<file path="src/rtl/shift_seq_unit.sv">
// Multi-cycle shift sequencer: parallel load, then shift one position per cycle
// in logical/arithmetic/rotate/serial-fill mode. Rotate is compiled in only when SHIFT_SEQ_ROTATE_EN is defined.
module shift_seq_unit #(
  parameter int W  = 8,
  parameter int CW = $clog2(W) + 1
) (
  input  logic          clk,
  input  logic          rst,
  input  logic          ld,
  input  logic          start,
  input  logic [W-1:0]  data_in,
  input  logic [CW-1:0] amt,
  input  logic          dir,
  input  logic [1:0]    mode,
  input  logic          sin,
  output logic [W-1:0]  data_out,
  output logic          b_out,
  output logic          busy,
  output logic          done
);

  typedef enum logic [1:0] {
    IDLE  = 2'd0,
    SHIFT = 2'd1,
    DONE  = 2'd2
  } state_e;

  typedef enum logic [1:0] {
    M_LOGIC  = 2'b00,
    M_ARITH  = 2'b01,
    M_ROT    = 2'b10,
    M_SERIAL = 2'b11
  } mode_e;

  state_e        state, state_nxt;
  mode_e         mode_q, mode_nxt;
  logic          dir_q, dir_nxt;
  logic          sin_q, sin_nxt;
  logic [CW-1:0] cnt, cnt_nxt;
  logic [W-1:0]  data_nxt;
  logic          b_nxt, busy_nxt, done_nxt;
  logic          fill;
  logic [CW-1:0] amt_sat;

  // Amounts beyond the register width flush it completely, so clamp at W.
  assign amt_sat = (amt > CW'(W)) ? CW'(W) : amt;

  // Bit entering the vacated end of the register on each shift step.
  always_comb begin
    fill = 1'b0;
    case (mode_q)
      M_ARITH:  fill = dir_q ? 1'b0 : data_out[W-1];
      M_SERIAL: fill = sin_q;
`ifdef SHIFT_SEQ_ROTATE_EN
      M_ROT:    fill = dir_q ? data_out[W-1] : data_out[0];
`endif
      default:  fill = 1'b0;
    endcase
  end

  // NOTE: every signal driven here gets a default first, so no path can infer a latch.
  always_comb begin
    state_nxt = state;
    data_nxt  = data_out;
    b_nxt     = b_out;
    cnt_nxt   = cnt;
    dir_nxt   = dir_q;
    mode_nxt  = mode_q;
    sin_nxt   = sin_q;
    case (state)
      IDLE: begin
        if (start) begin
          dir_nxt   = dir;
          mode_nxt  = mode_e'(mode);
          sin_nxt   = sin;
          cnt_nxt   = amt_sat;
          state_nxt = (amt_sat != '0) ? SHIFT : DONE;
        end else if (ld) begin
          data_nxt = data_in;
          b_nxt    = 1'b0;
        end
      end
      SHIFT: begin
        if (dir_q) begin
          data_nxt = {data_out[W-2:0], fill};
          b_nxt    = data_out[W-1];
        end else begin
          data_nxt = {fill, data_out[W-1:1]};
          b_nxt    = data_out[0];
        end
        cnt_nxt = cnt - CW'(1);
        if (cnt == CW'(1)) state_nxt = DONE;
      end
      DONE:    state_nxt = IDLE;
      default: state_nxt = IDLE;
    endcase
    busy_nxt = (state_nxt == SHIFT);
    done_nxt = (state_nxt == DONE);
  end

  // NOTE: sequential state uses non-blocking assignments so all registers update together at the edge.
  always_ff @(posedge clk) begin
    if (rst) begin
      state    <= IDLE;
      data_out <= '0;
      b_out    <= 1'b0;
      busy     <= 1'b0;
      done     <= 1'b0;
      cnt      <= '0;
      dir_q    <= 1'b0;
      mode_q   <= M_LOGIC;
      sin_q    <= 1'b0;
    end else begin
      state    <= state_nxt;
      data_out <= data_nxt;
      b_out    <= b_nxt;
      busy     <= busy_nxt;
      done     <= done_nxt;
      cnt      <= cnt_nxt;
      dir_q    <= dir_nxt;
      mode_q   <= mode_nxt;
      sin_q    <= sin_nxt;
    end
  end

endmodule

</file>
<file path="config.mk">
export PLATFORM = asap7
export DESIGN_NAME = shift_seq_unit
export DESIGN_NICKNAME = d
export VERILOG_FILES = /design/src/rtl/shift_seq_unit.sv
export SDC_FILE = /design/constraint.sdc
export NUM_CORES = 1
export LEC_CHECK = 0
export BUFFER_PORTS_ARGS = -buffer_cell BUFx2_ASAP7_75t_R
export CELL_PAD_IN_SITES_DETAIL_PLACEMENT = 1
export CELL_PAD_IN_SITES_GLOBAL_PLACEMENT = 2
export CORE_UTILIZATION = 34
export CORNER = TC
export DETAILED_ROUTE_END_ITERATION = 8
export GPL_TIMING_DRIVEN = 0
export PLACE_DENSITY = 0.8
export SYNTH_ARGS = -nofsm -noshare
export SYNTH_HDL_FRONTEND = slang
export SYNTH_SLANG_ARGS = --single-unit
</file>
<file path="constraint.sdc">
# times in ps, capacitances in fF
create_clock -name clk -period 295 [get_ports clk]
set_clock_uncertainty 15 [all_clocks]
set_input_delay 29.5 -clock clk [delete_from_list [all_inputs] [get_ports clk]]
set_output_delay 29.5 -clock clk [all_outputs]
set_load 10 [all_outputs]
</file>
==> results of run 1 <==
==> worst max path at each step <==
stage                                     endpoint       startpoint  slack [ps]  cells after the start
after CTS                      cnt[1]$_SDFFE_PP0P_  busy$_SDFF_PP0_          51                      6
final                          cnt[1]$_SDFFE_PP0P_  busy$_SDFF_PP0_          49                      6
after floorplan           data_out[7]$_SDFFE_PP0P_  busy$_SDFF_PP0_          57                      4
after detailed placement  data_out[7]$_SDFFE_PP0P_  busy$_SDFF_PP0_          55                      4
after global placement    data_out[7]$_SDFFE_PP0P_  busy$_SDFF_PP0_          57                      4
after global routing           cnt[1]$_SDFFE_PP0P_  busy$_SDFF_PP0_          43                      6
==> state kept, by name (all words and copies together) (netlist names) <==
name / count
done: 1
data_out: 8
b_out: 1
mode_q: 2
sin_q: 1
dir_q: 1
busy: 1
cnt: 4
==> metal layers <==
layer,global-route usage,vias to the layer above
M7,0,-
M2,0.132,732
M4,0.0221,19
M3,0.120,52
M5,0.0226,0
M6,0,0
M1,-,548
==> final cells by class <==
| type | instances | area [um^2] |
|---|---|---|
| fill | 339 | 26.1 |
| timing repair buffer | 33 | 2.41 |
| inverter | 18 | 0.962 |
| multi-input combinational | 87 | 9.62 |
| sequential | 19 | 5.54 |
| clock buffer | 4 | 0.292 |
| buffer | 9 | 1.01 |
| tap | 50 | 1.46 |
==> stage by stage <==
step	setup slack, ps	power [mW]	utilization	hold WS (ps)	cell area [um^2]
6_report	49.1	0.228	0.449	7.09	21.3
5_1_grt	43.2	0.235	0.449	6.68	21.3
4_1_cts	50.6	0.228	0.449	7.46	21.3
3_5_place_dp	55.4	0.192	0.435	46.4	20.6
3_3_place_gp	57.3	0.191	0.435	46.1	20.6
2_1_floorplan	56.6	0.175	-	33.9	17.1
==> synthesized netlist by cell type, types with 2 or more instances <==
cell	instances
INVx1_ASAP7_75t_R	16
AND2x2_ASAP7_75t_R	9
OAI22x1_ASAP7_75t_R	2
OA21x2_ASAP7_75t_R	5
AOI211x1_ASAP7_75t_R	8
NAND2x1_ASAP7_75t_R	6
AND3x1_ASAP7_75t_R	4
OR4x1_ASAP7_75t_R	2
BUFx2_ASAP7_75t_R	3
AO32x1_ASAP7_75t_R	3
AND4x1_ASAP7_75t_R	4
OR3x1_ASAP7_75t_R	2
DFFHQNx1_ASAP7_75t_R	19
AO21x1_ASAP7_75t_R	11
OAI21x1_ASAP7_75t_R	2
NOR2x1_ASAP7_75t_R	4
OA211x2_ASAP7_75t_R	10
AOI21x1_ASAP7_75t_R	9
BUFx3_ASAP7_75t_R	3
==> worst max-delay path: stages, from the launching register on <==
cell and delay (ps):
DFFHQNx1_ASAP7_75t_R 75, BUFx3_ASAP7_75t_R 43, AND2x2_ASAP7_75t_R 29, AO21x1_ASAP7_75t_R 21, AO21x1_ASAP7_75t_R 22, AOI21x1_ASAP7_75t_R 11
BUFx2_ASAP7_75t_R 21
==> cells by family (layout without fill, tap and decap cells) <==
group,count (synthesis),in the layout
DFF,19,19
AOI/OAI and AO/OA,52,52
xor gates and xnor gates,1,1
buffers and inverters,27,64
and+or+nand+nor,34,34
==> power by group through the flow <==
stage / sequential (mW) / clock [mW] / combinational (mW)
finish: 0.0971 / 0.0387 / 0.0923
global placement: 0.100 / 0 / 0.0904
detailed placement: 0.100 / 0 / 0.0912
CTS: 0.0972 / 0.0384 / 0.0928
floorplan: 0.0992 / 0 / 0.0755
global route: 0.0978 / 0.0411 / 0.0962
==> metrics.txt, run 1 <==
start of the worst register-to-register path busy$_SDFF_PP0_; Reg power frac 0.426; remaining number of nets flagged by the antenna check after routing 0; beginning of the worst hold path rst; final std cells w/o fill 220; post-synthesis compound-gate area fraction 0.369; number of antenna diodes 0; M2 Wirelength 159 um; switching power total 86.3 uW; H-tree depth 1; pin count of the biggest net entering global routing 11; Max transition margin 0.740; Highest Signal Layer M5; critical-path maximum fanout 10; slew at the pin with the worst max-slew slack 83.2 ps; number of pins exceeding their max-slew limit in the final report 0; area overhead of the layout relative to synthesis 24.3%; Cell Count Post-Placement 211; capture point of the worst reg-to-reg path cnt[1]$_SDFFE_PP0P_; number of instances resized during post-cts repair 0; Chip Width 9.10 um; standard cell core area 47.4 um^2; cell area power density 10700 nW/um^2; number of violations reported at the end of detailed-routing iteration 0 47; total nets after synthesis 153; port buffer count 28; power share of the combinational group 0.405; count of vias placed by the detailed router 1351; overall track demand over capacity in global routing 0.0611; CTS Hold Bufs 5; path category of the worst min-delay check in2reg; CTS root buffer BUFx2_ASAP7_75t_R; wire per inst 1.78 um; main combinational cell family by area after synthesis compound AO/OA/AOI/OAI gates; number of buffers added by the clock tree synthesis step 3; dominant cells by area after synthesis DFFHQNx1_ASAP7_75t_R, AOI211x1_ASAP7_75t_R, OA211x2_ASAP7_75t_R; via count of the first global-routing pass 1404; Critical Path End Type register; remaining design rule violation count 0; M3 Wirelength 181 um; Total Routed Length 392 um; synthesized instance count 133; share of power burned in the clock network 0.170; most used cells in the layout excluding fill and tap cells BUFx2_ASAP7_75t_R, DFFHQNx1_ASAP7_75t_R, INVx1_ASAP7_75t_R; Synth Flop Type DFFHQNx1_ASAP7_75t_R; global route overflow 0; register-to-register setup slack 49 ps; post-synthesis share of cell area spent on xor and xnor gates 0.00936; ratio of cells with drive above 1 in the final layout 0.441; DR pass1 iterations 2; via count normalized by instance count 6.14; required time of the worst setup path 319 ps; setup tns final 0 ps; post-synthesis sequential area ratio 0.323; I/O pins 31; crit path kind reg2reg; worst reg-to-reg path cell count 6; worst IR drop on VDD 2.13 mV; Post-Synthesis Mean Instance Area 0.129 um^2; Die Y 9.10 um; leak pwr 17.4 nW; post-synth cell types 30; shortest clock period the worst path allows after layout 246 ps; M4 wire length 32 um; area of the die 82.8 um^2; number of standard-cell rows in the floorplan 25; later-pin clock latency in the skew report 47 ps; run status completed; count of yosys warnings during synthesis 1; cell type with the largest total area after synthesis DFFHQNx1_ASAP7_75t_R; wire length of the first global-routing pass 627 um; area fraction in and, or, nand and nor cells after synthesis 0.184; leading cell type in the layout, fill and taps excluded BUFx2_ASAP7_75t_R; clock tree from TritonCTS done; number of nets at the end of the flow 191; #FFs+latches synth 19; # setup viols final 0; Final GP Congestion 0.487; unrepaired setup endpoints after global routing false; data arrival at the endpoint of the critical path 270 ps; synthesized-area fraction occupied by adder cells 0; Initial Util 0.362; async set or reset register ratio after synthesis 0; cell depth of the worst min-delay path 3; number of violations of the max-capacitance limit 0; post-CTS setup buffer count 0; final clock period utilization by the worst path 0.833; fraction of power spent switching nets 0.378; hold-critical path endpoint data_out[3]$_SDFFE_PP0P_; placed wire-length estimate 294 um; largest buffer count on any clock path 2; netlist area before placement 17.1 um^2; area share of the largest cell type after synthesis 0.323; number of sinks on the clock net 19; Final Hold Fails 0; clk slew on worst S/H paths 35 ps; Worst Setup Start Kind register; Cell Int Power 142 uW; maximum clock rate 4.07 GHz
Note: power is estimated with default switching activity, not from simulation.
==> inputs of run 2 (changes only) <==
--- a/config.mk
+++ b/config.mk
@@ -5,6 +5,7 @@
 export SDC_FILE = /design/constraint.sdc
 export NUM_CORES = 1
 export LEC_CHECK = 0
+export ABC_AREA = 1
 export BUFFER_PORTS_ARGS = -buffer_cell BUFx2_ASAP7_75t_R
 export CELL_PAD_IN_SITES_DETAIL_PLACEMENT = 1
 export CELL_PAD_IN_SITES_GLOBAL_PLACEMENT = 2
==> constraint.sdc (replaced) <==
# times in ps, capacitances in fF
create_clock -name clk -period 260 [get_ports clk]
set_clock_uncertainty 15 [all_clocks]
set_input_delay 26 -clock clk [delete_from_list [all_inputs] [get_ports clk]]
set_output_delay 26 -clock clk [all_outputs]
set_load 10 [all_outputs]
==> run 2 against run 1 <==
Compared with the run above:
- final cell count grew 22%
- core utilization grew 0.41 points
- total power grew 25%
- synthesized area grew 11%
- sequential power grew 8%
- sequential cell count is the same
- clock power grew 55%
- maximum frequency shrank 1.2%
- die area grew 8.7%
==> metrics.txt, run 2 <==
run status completed; count of yosys warnings during synthesis 1 (unchanged); path category of the worst min-delay check in2reg; leak pwr 19.5 nW (+12%); number of violations of the max-capacitance limit 0 (unchanged); main combinational cell family by area after synthesis compound AO/OA/AOI/OAI gates; count of vias placed by the detailed router 1504 (+11%); cell area power density 11500 nW/um^2 (+7.7%); Post-Synthesis Mean Instance Area 0.118 um^2 (-8.1%); global route overflow 0 (unchanged); Total Routed Length 417 um (+6.4%); number of violations reported at the end of detailed-routing iteration 0 2 (-96%); post-synth cell types 27 (-10%); CTS root buffer BUFx2_ASAP7_75t_R; Max transition margin 0.664 (-0.0758); pin count of the biggest net entering global routing 12 (+1); required time of the worst setup path 282 ps (-37 ps); synthesized-area fraction occupied by adder cells 0 (unchanged); DR pass1 iterations 2 (unchanged); async set or reset register ratio after synthesis 0 (unchanged); start of the worst register-to-register path busy$_SDFF_PP0_; ratio of cells with drive above 1 in the final layout 0.397 (-0.0440); largest buffer count on any clock path 2 (unchanged); post-synthesis sequential area ratio 0.291 (-0.0327); remaining design rule violation count 0 (unchanged); synthesized instance count 161 (+21%); maximum clock rate 4.02 GHz (-1.2%); standard cell core area 54.3 um^2 (+15%); beginning of the worst hold path ld; wire per inst 1.56 um (-13%); post-synthesis share of cell area spent on xor and xnor gates 0.0168 (+0.00747); shortest clock period the worst path allows after layout 249 ps (+2.86 ps); Critical Path End Type register; setup tns final 0 ps (unchanged); M3 Wirelength 221 um (+22%); biggest registers after layout data_out x8, cnt x4, mode_q x2; netlist area before placement 19.1 um^2 (+11%); data arrival at the endpoint of the critical path 271 ps (about the same); critical path startpoint busy$_SDFF_PP0_; placed wire-length estimate 318 um (+8.5%); worst IR drop on VDD 2.12 mV (-0.33%); post-synthesis compound-gate area fraction 0.326 (-0.0426); number of standard-cell rows in the floorplan 27 (+8.0%); number of nets at the end of the flow 235 (+23%); M2 Wirelength 152 um (-4.4%); overall track demand over capacity in global routing 0.0617 (+0.000588); number of flip-flops in the largest register 8 (unchanged); most used cells in the layout excluding fill and tap cells BUFx2_ASAP7_75t_R, NAND2x1_ASAP7_75t_R, INVx1_ASAP7_75t_R; area of the die 90.0 um^2 (+8.7%); via count of the first global-routing pass 1598 (+14%); area share of the largest cell type after synthesis 0.291 (-0.0327); Total Power Consumption 284 uW (+25%); via count normalized by instance count 5.61 (-8.6%); Worst Setup Start Kind register; M4 wire length 19 um (-41%); post-CTS setup buffer count 0 (unchanged); total of fill cells in the finished design 397 (+17%); unrepaired setup endpoints after global routing false; post-layout utilization of the core 0.453 (+0.00407); leading cell type in the layout, fill and taps excluded BUFx2_ASAP7_75t_R; # setup viols final 0 (unchanged); wire length of the first global-routing pass 699 um (+11%); most common library cells after synthesis NAND2x1_ASAP7_75t_R, INVx1_ASAP7_75t_R, AOI21x1_ASAP7_75t_R, DFFHQNx1_ASAP7_75t_R, OAI21x1_ASAP7_75t_R; final clock period utilization by the worst path 0.957 (+0.123); total nets after synthesis 181 (+18%); H-tree depth 1 (unchanged); cell type with the largest total area after synthesis DFFHQNx1_ASAP7_75t_R; cell depth of the worst min-delay path 4 (+1); Die Y 9.49 um (+4.3%); worst reg-to-reg path cell count 6 (unchanged); Final GP Congestion 0.501 (+2.9%); Final Hold Fails 0 (unchanged); number of buffers added by the clock tree synthesis step 3 (unchanged); number of antenna diodes 0 (unchanged); clk slew on worst S/H paths 40 ps (+5 ps); Synth Flop Type DFFHQNx1_ASAP7_75t_R; I/O pins 31 (unchanged); #FFs+latches synth 19 (unchanged); Top reg by flops data_out; slew at the pin with the worst max-slew slack 107 ps (+24.3 ps); critical-path maximum fanout 10 (unchanged); clock tree from TritonCTS done; number of pins exceeding their max-slew limit in the final report 0 (unchanged); dominant cells by area after synthesis DFFHQNx1_ASAP7_75t_R, NAND2x1_ASAP7_75t_R, AOI21x1_ASAP7_75t_R; Initial Util 0.351 (-0.0108); leading cell type by number of instances after synthesis NAND2x1_ASAP7_75t_R; worst hold slack 0.167 ps (-6.92 ps); remaining number of nets flagged by the antenna check after routing 0 (unchanged); Chip Width 9.49 um (+4.3%); area overhead of the layout relative to synthesis 29.2%; number of sinks on the clock net 19 (unchanged); port buffer count 29 (+3.6%); crit path kind reg2reg; later-pin clock latency in the skew report 49 ps (+2 ps); area fraction in and, or, nand and nor cells after synthesis 0.276 (+0.0924)
[run 2: cells by family after synthesis]
family | count (synthesis)
AO/OA/AOI/OAI | 56
XOR/XNOR | 2
buffers and inverters | 30
flip-flops | 19
AND/OR/NAND/NOR | 54
[run 2: worst max-delay path, stage by stage (launching register included)]
cell and delay, ps:
DFFHQNx1_ASAP7_75t_R 79, INVx3_ASAP7_75t_R 20, OAI21x1_ASAP7_75t_R 32, NOR2x2_ASAP7_75t_R 25
BUFx6f_ASAP7_75t_R 28, AND2x4_ASAP7_75t_R 22, AOI21x1_ASAP7_75t_R 11
[run 2: routing by layer]
metal	track usage	share of wire	up-vias
M2	0.116	0.36	801
M4	0.0152	0.046	24
M6	0	0	0
M7	0	0	-
M1	-	-	627
M3	0.139	0.53	52
M5	0.0274	0.053	0
[run 2: through the flow]
stage	instances	worst slack, ps	instance area [um^2]
floorplan	161	9.58	19.1
global placement	244	15.8	22.7
detailed placement	244	14.4	22.7
CTS	268	11.3	24.6
global route	268	2.12	24.6
finish	268	11.3	24.6
[run 2: cell type report]
type | count | area, um^2 | area share
inverter | 23 | 1.05 | 0.0426
clock buffer | 4 | 0.423 | 0.0172
buffer | 7 | 0.671 | 0.0272
tap | 54 | 1.57 | 0.0639
sequential | 19 | 5.54 | 0.225
multi-input combinational | 112 | 11.8 | 0.479
timing repair buffer | 49 | 3.57 | 0.145
[run 2: final timing paths]
check,end,slack [ps]
setup reg to reg,data_out[1]$_SDFFE_PP0P_,11
hold / removal,data_out[7]$_SDFFE_PP0P_,0.2
hold reg to reg,data_out[0]$_SDFFE_PP0P_,51
setup / recovery,data_out[1]$_SDFFE_PP0P_,11
[run 2: what timing repair did]
item	in CTS	in global routing
endpoints found under the hold margin	18	0
hold buffers	20	0
resized for setup	0	0
[run 2: power by group]
part / leakage, nW / switching [mW] / internal, mW
Combinational: 14.7 / 0.0753 / 0.0437
Sequential: 4.28 / 0.00626 / 0.0992
Clock: 0.512 / 0.0317 / 0.0281
Total: 19.5 / 0.113 / 0.171
